File: src/rtl/shift_unit_pipe.sv
// shift_unit_pipe: two-stage valid/ready shift/rotate unit for the ALU shifter path.
//
// Modes (mode): 0=LSL, 1=LSR, 2=ASR, 3=ROR, 4=ROL, 5-7 illegal (passes inp through, err=1).
// The whole shift_value operand is significant. Amounts >= WIDTH saturate for the
// shifts, and rotates use shift_value mod WIDTH.
//
// Ports:
//   clk          clock, rising edge
//   rst          asynchronous reset, active-low
//   in_valid     operands valid
//   in_ready     unit can accept operands this cycle
//   inp          operand to shift
//   shift_value  unsigned shift amount
//   mode         operation select
//   out_valid    result valid
//   out_ready    consumer accepts result
//   out          shifted result
//   cout         last bit shifted/rotated out
//   zf           out == 0
//   nf           out[WIDTH-1]
//   err          illegal mode for this result
//
// S1 registers the operands. The shifter works combinationally on S1, and S2 registers
// the result and flags, which drive the outputs directly.

module shift_unit_pipe #(
    parameter int unsigned WIDTH = 16,
    parameter int unsigned SHW   = 16
) (
    input  logic             clk,
    input  logic             rst,
    input  logic             in_valid,
    output logic             in_ready,
    input  logic [WIDTH-1:0] inp,
    input  logic [SHW-1:0]   shift_value,
    input  logic [2:0]       mode,
    output logic             out_valid,
    input  logic             out_ready,
    output logic [WIDTH-1:0] out,
    output logic             cout,
    output logic             zf,
    output logic             nf,
    output logic             err
);

    localparam int unsigned    LW   = $clog2(WIDTH);
    localparam logic [SHW-1:0] WVAL = SHW'(WIDTH);

    typedef enum logic [2:0] {
        ModeLsl = 3'd0,
        ModeLsr = 3'd1,
        ModeAsr = 3'd2,
        ModeRor = 3'd3,
        ModeRol = 3'd4
    } mode_e;

    // Stage 1 registers
    logic             s1_valid_q;
    logic [WIDTH-1:0] s1_inp_q;
    logic [SHW-1:0]   s1_n_q;
    logic [2:0]       s1_mode_q;

    logic s2_adv;
    logic s1_adv;

    assign s2_adv   = !out_valid | out_ready;
    assign s1_adv   = !s1_valid_q | s2_adv;
    assign in_ready = rst & s1_adv;

    // Shifter datapath on the S1 operands
    logic [LW-1:0]      amt;
    logic               n_zero;
    logic               n_lt_w;
    logic               n_eq_w;
    logic               sign;
    logic [WIDTH:0]     lsl_ext;
    logic [WIDTH:0]     lsr_ext;
    logic [WIDTH-1:0]   asr_val;
    logic [2*WIDTH-1:0] dbl;
    logic [2*WIDTH-1:0] ror_full;
    logic [2*WIDTH-1:0] rol_full;
    logic [WIDTH-1:0]   res;
    logic               res_c;
    logic               res_e;

    assign amt    = s1_n_q[LW-1:0];
    assign n_zero = (s1_n_q == '0);
    assign n_lt_w = (s1_n_q < WVAL);
    assign n_eq_w = (s1_n_q == WVAL);
    assign sign   = s1_inp_q[WIDTH-1];

    // One guard bit on each side catches the bit that leaves for amounts below WIDTH.
    assign lsl_ext  = {1'b0, s1_inp_q} << amt;
    assign lsr_ext  = {s1_inp_q, 1'b0} >> amt;
    assign asr_val  = $signed(s1_inp_q) >>> amt;
    assign dbl      = {s1_inp_q, s1_inp_q};
    assign ror_full = dbl >> amt;
    assign rol_full = dbl << amt;

    always_comb begin
        res   = s1_inp_q;
        res_c = 1'b0;
        res_e = 1'b0;
        case (s1_mode_q)
            ModeLsl: begin
                res = n_lt_w ? lsl_ext[WIDTH-1:0] : '0;
                if (n_zero)      res_c = 1'b0;
                else if (n_lt_w) res_c = lsl_ext[WIDTH];
                else if (n_eq_w) res_c = s1_inp_q[0];
                else             res_c = 1'b0;
            end
            ModeLsr: begin
                res = n_lt_w ? lsr_ext[WIDTH:1] : '0;
                if (n_zero)      res_c = 1'b0;
                else if (n_lt_w) res_c = lsr_ext[0];
                else if (n_eq_w) res_c = sign;
                else             res_c = 1'b0;
            end
            ModeAsr: begin
                res = n_lt_w ? asr_val : {WIDTH{sign}};
                if (n_zero)      res_c = 1'b0;
                else if (n_lt_w) res_c = lsr_ext[0];
                else             res_c = sign;
            end
            ModeRor: begin
                res   = ror_full[WIDTH-1:0];
                res_c = !n_zero & res[WIDTH-1];
            end
            ModeRol: begin
                res   = rol_full[2*WIDTH-1:WIDTH];
                res_c = !n_zero & res[0];
            end
            default: begin
                res   = s1_inp_q;
                res_c = 1'b0;
                res_e = 1'b1;
            end
        endcase
    end

    always_ff @(posedge clk or negedge rst) begin
        if (!rst) begin
            s1_valid_q <= 1'b0;
            s1_inp_q   <= '0;
            s1_n_q     <= '0;
            s1_mode_q  <= '0;
        end else if (s1_adv) begin
            s1_valid_q <= in_valid & in_ready;
            s1_inp_q   <= inp;
            s1_n_q     <= shift_value;
            s1_mode_q  <= mode;
        end
    end

    always_ff @(posedge clk or negedge rst) begin
        if (!rst) begin
            out_valid <= 1'b0;
            out       <= '0;
            cout      <= 1'b0;
            zf        <= 1'b0;
            nf        <= 1'b0;
            err       <= 1'b0;
        end else if (s2_adv) begin
            out_valid <= s1_valid_q;
            out       <= res;
            cout      <= res_c;
            zf        <= (res == '0);
            nf        <= res[WIDTH-1];
            err       <= res_e;
        end
    end

endmodule

File: config.mk
export PLATFORM = ihp-sg13g2
export DESIGN_NAME = shift_unit_pipe
export DESIGN_NICKNAME = d
export VERILOG_FILES = /design/src/rtl/shift_unit_pipe.sv
export SDC_FILE = /design/constraint.sdc
export NUM_CORES = 1
export LEC_CHECK = 0
export BUFFER_PORTS_ARGS = -buffer_cell sg13g2_buf_1
export CORE_UTILIZATION = 35
export CTS_BUF_LIST = sg13g2_buf_4 sg13g2_buf_8
export CTS_CLUSTER_DIAMETER = 40
export DETAILED_ROUTE_END_ITERATION = 8
export GPL_TIMING_DRIVEN = 0
export PLACE_DENSITY = 0.48
export SETUP_SLACK_MARGIN = 0.5
export SYNTH_ARGS = -nofsm -noshare
export SYNTH_HDL_FRONTEND = slang
export SYNTH_SLANG_ARGS = --single-unit
File: constraint.sdc
create_clock -name clk -period 3.4 [get_ports clk]
set_input_delay 0.51 -clock clk [delete_from_list [all_inputs] [get_ports clk]]
set_output_delay 0.51 -clock clk [all_outputs]
set_load 0.05 [all_outputs]
==> results.md <==
* Outcome: finished clean
* Global-route wire length before repair at 41850 um
* Final worst path period share at 76.43%
* Max capacitance violation total at 0
* Gate Count Post-Synth at 581
* Area overhead of the layout relative to synthesis at 11.92%
* Worst ir drop on vdd at 3648 uV
* Total leakage power at 1.057 uW
* Sum of negative setup slack at 0 ns
* Metal2 routed wirelength after detailed routing at 13240 um
* Final hold violation count at 0
* Biggest area consumer among synthesized cells: dfrbpq_1
* Max Fanout on Critical Path at 8
* Metal4 wire len at 1798 um
* Die outline height at 200.5 um
* Cell with the most instances after synthesis: mux2_1
* Post-Syn Nets at 620
* I/O pin count at 61
* Post-layout net count at 759
* Post-synth design cell area at 0.009589 mm2
* Routed length per placed instance at 40.04 um
* Horizontal die dimension at 200.5 um
* Via count of the first global-routing pass at 5485
* Clock transition at the registers of the reported paths at 0.03 ns
* CTS sink count at 56
* Cts bufs inserted at 9
* Core area at 0.02684 mm2
* RSZ-0062 raised after global routing: false
* Reg2reg setup slack at 0.80 ns
* TritonCTS clock tree: built
* Routed via count divided by cell count at 7.397
* Power per unit of standard cell area at 192.6 mW/mm2
* CTS root buf: buf_8
* Clock buffer depth at 2
* Die Footprint at 0.04021 mm2
* Element type at the critical path end: flip-flop
* Top cell type's share of synthesized area at 28.61%
* Final HPWL from detailed placement at 24020 um
* Crit Reg-Reg Endpoint: zf
* Total number of vias at 5311
* Count of instances resized after the clock tree is built at 0
* Tmin final at 2.599 ns
* Number of I/O port buffers at 60
* Initial core utilization at 35.73%
* Worst Hold Launch: s1_valid_q
* Depth of the worst hold-timing path at 1
* Average footprint of a synthesized cell at 16.50 um2
* Maximum clock frequency at 0.3848 GHz
* Post-route ant nets at 0
* Max-fanout violation count at 0
* Final estimated routing congestion in global placement at 0.6257
* Synth Flop Type: dfrbpq_1
* H-tree depth at 3
* Hold_buf cts at 0
* Synth cell count leaders: 88 x mux2_1, 56 x dfrbpq_1, 45 x nand2_1, 43 x buf_1, 35 x a21oi_1
* Remaining routing DRC violations at 0
* Worst slew margin relative to its limit at 73.45%
* WHS Endpoint: out_valid
* Worst r2r src: s1_n_q[1]
* Worst hold-check path type: flip-flop to flip-flop
* Worst path required time at 3.46 ns
* Synth unique cells at 33
* GRT Overall Usage at 9.600%
* Fraction of final layout cells sized beyond drive strength 1 at 7.799%
* Length of the first detailed-routing pass in iterations at 5
* Post-CTS Repair Setup Buffers at 0
* DR WL Metal3 at 13630 um
* Largest net degree at the start of global routing at 9
* Total congestion overflow at 0
* Final max-slew violation count at 0
* Initial antenna violation count at 0
* Kind of critical path: flip-flop to flip-flop
* Clock latency on the worst-skew pair at 0.19 ns
* Worst Path Arrival at 2.66 ns
* Worst-Margin Slew at 0.6658 ns
* Worst-case clock skew at 0.002535 ns
* Total wirelength of the detailed-routed design at 28750 um
* Post-synthesis register bit count at 56
* Violation count after the first detailed-routing iteration at 400
* Synthesis Warnings at 1
* ANT cells at 0
* Setup-violating endpoint count in the final report at 0
* Cells taking the most area after synthesis: dfrbpq_1 29%, mux2_1 17%, mux4_1 14%
* Std-Cell Rows at 43
* Final core occ at 39.99%
* Worst Reg-to-Reg Cells at 14
* Setup crit start kind: flip-flop
* Sequential cell area fraction in the yosys report at 28.61%
* TAP cells at 0
## registers in the layout, summed over array words and instances, names as in the netlist
signal	cells
cout	1
err	1
out	16
out_valid	1
s1_inp_q	16
s1_mode_q	3
s1_n_q	16
s1_valid_q	1
zf	1
## worst max path at each step
stage / startpoint / end / cells past startpoint
floorplan: out_ready / in_ready / 5
global placement: rst / in_ready / 3
detailed placement: s1_n_q[1] / zf / 14
CTS: s1_n_q[1] / zf / 14
global route: s1_n_q[1] / zf / 14
finish: s1_n_q[1] / zf / 14
## critical path, stage by stage, from the launching register on
cell      delay (ns)
dfrbpq_1        0.17
buf_2           0.10
buf_8           0.09
buf_2           0.18
buf_8           0.13
buf_1           0.24
buf_4           0.19
buf_1           0.23
mux4_1          0.21
mux2_2          0.16
a221oi_1        0.14
nand4_1         0.20
a221oi_1        0.18
nand4_1         0.15
o21ai_1         0.10
## cell type report
class / count / area [um2]
timing repair buffer: 128 / 930.8
multi-input combinational: 438 / 5973
inverter: 14 / 81.65
sequential: 56 / 2743
clock buffer: 9 / 212.3
buffer: 73 / 791.1
fill: 1707 / 16110
## report_power, final
group | internal, uW | total, uW | switching [uW]
clock network | 195 | 361 | 165
registers | 966 | 990 | 24.2
logic | 296 | 717 | 420
total | 1460 | 2070 | 609
## cells in the final DEF (no fill, tap or decap), drive strengths merged
cell	n
mux4	34
a21oi	35
nor4	16
nor3	15
and4	2
buf	210
o21ai	34
nand4	10
a22oi	16
xnor2	1
a21o	9
or2	3
or4	5
mux2	92
nand2	45
nor2	31
nor2b	11
and2	24
nand2b	9
and3	4
inv	14
nand3b	4
a221oi	16
nand3	22
dfrbpq	56
## kinds of logic (layout without fill, tap and decap cells)
| kind of cell | count (synthesis) | after routing | synth area share (%) |
|---|---|---|---|
| AO/OA/AOI/OAI | 110 | 110 | 11.95 |
| AND/OR/NAND/NOR | 201 | 201 | 19.19 |
| buffers and inverters | 87 | 224 | 9.102 |
| XOR/XNOR | 1 | 1 | 0.1514 |
| flip-flops | 56 | 56 | 28.61 |
| multiplexers | 126 | 126 | 31.00 |
## metrics by stage
stage	setup WS, ns	hold WS [ns]	total power (uW)	cells	cell area [um2]
3_3_place_gp	0.7305	0.2773	1674	641	10020
6_report	0.8015	0.2793	2067	718	10730
3_5_place_dp	0.6426	0.2753	1704	709	10520
4_1_cts	0.6380	0.2839	2071	718	10730
5_1_grt	0.5324	0.2978	2152	718	10730
2_1_floorplan	1.703	0.2630	1488	581	9589
## per-layer routing
layer   up-vias  part of all wire, %  track usage [%]
Metal1     2510                    -                -
Metal2     2559                   46            21.79
Metal3      231                   47            16.22
Metal4       11                  6.3           0.9874
Metal5        -                 0.31          0.01767
No activity file was read; power rests on OpenSTA's default activity.
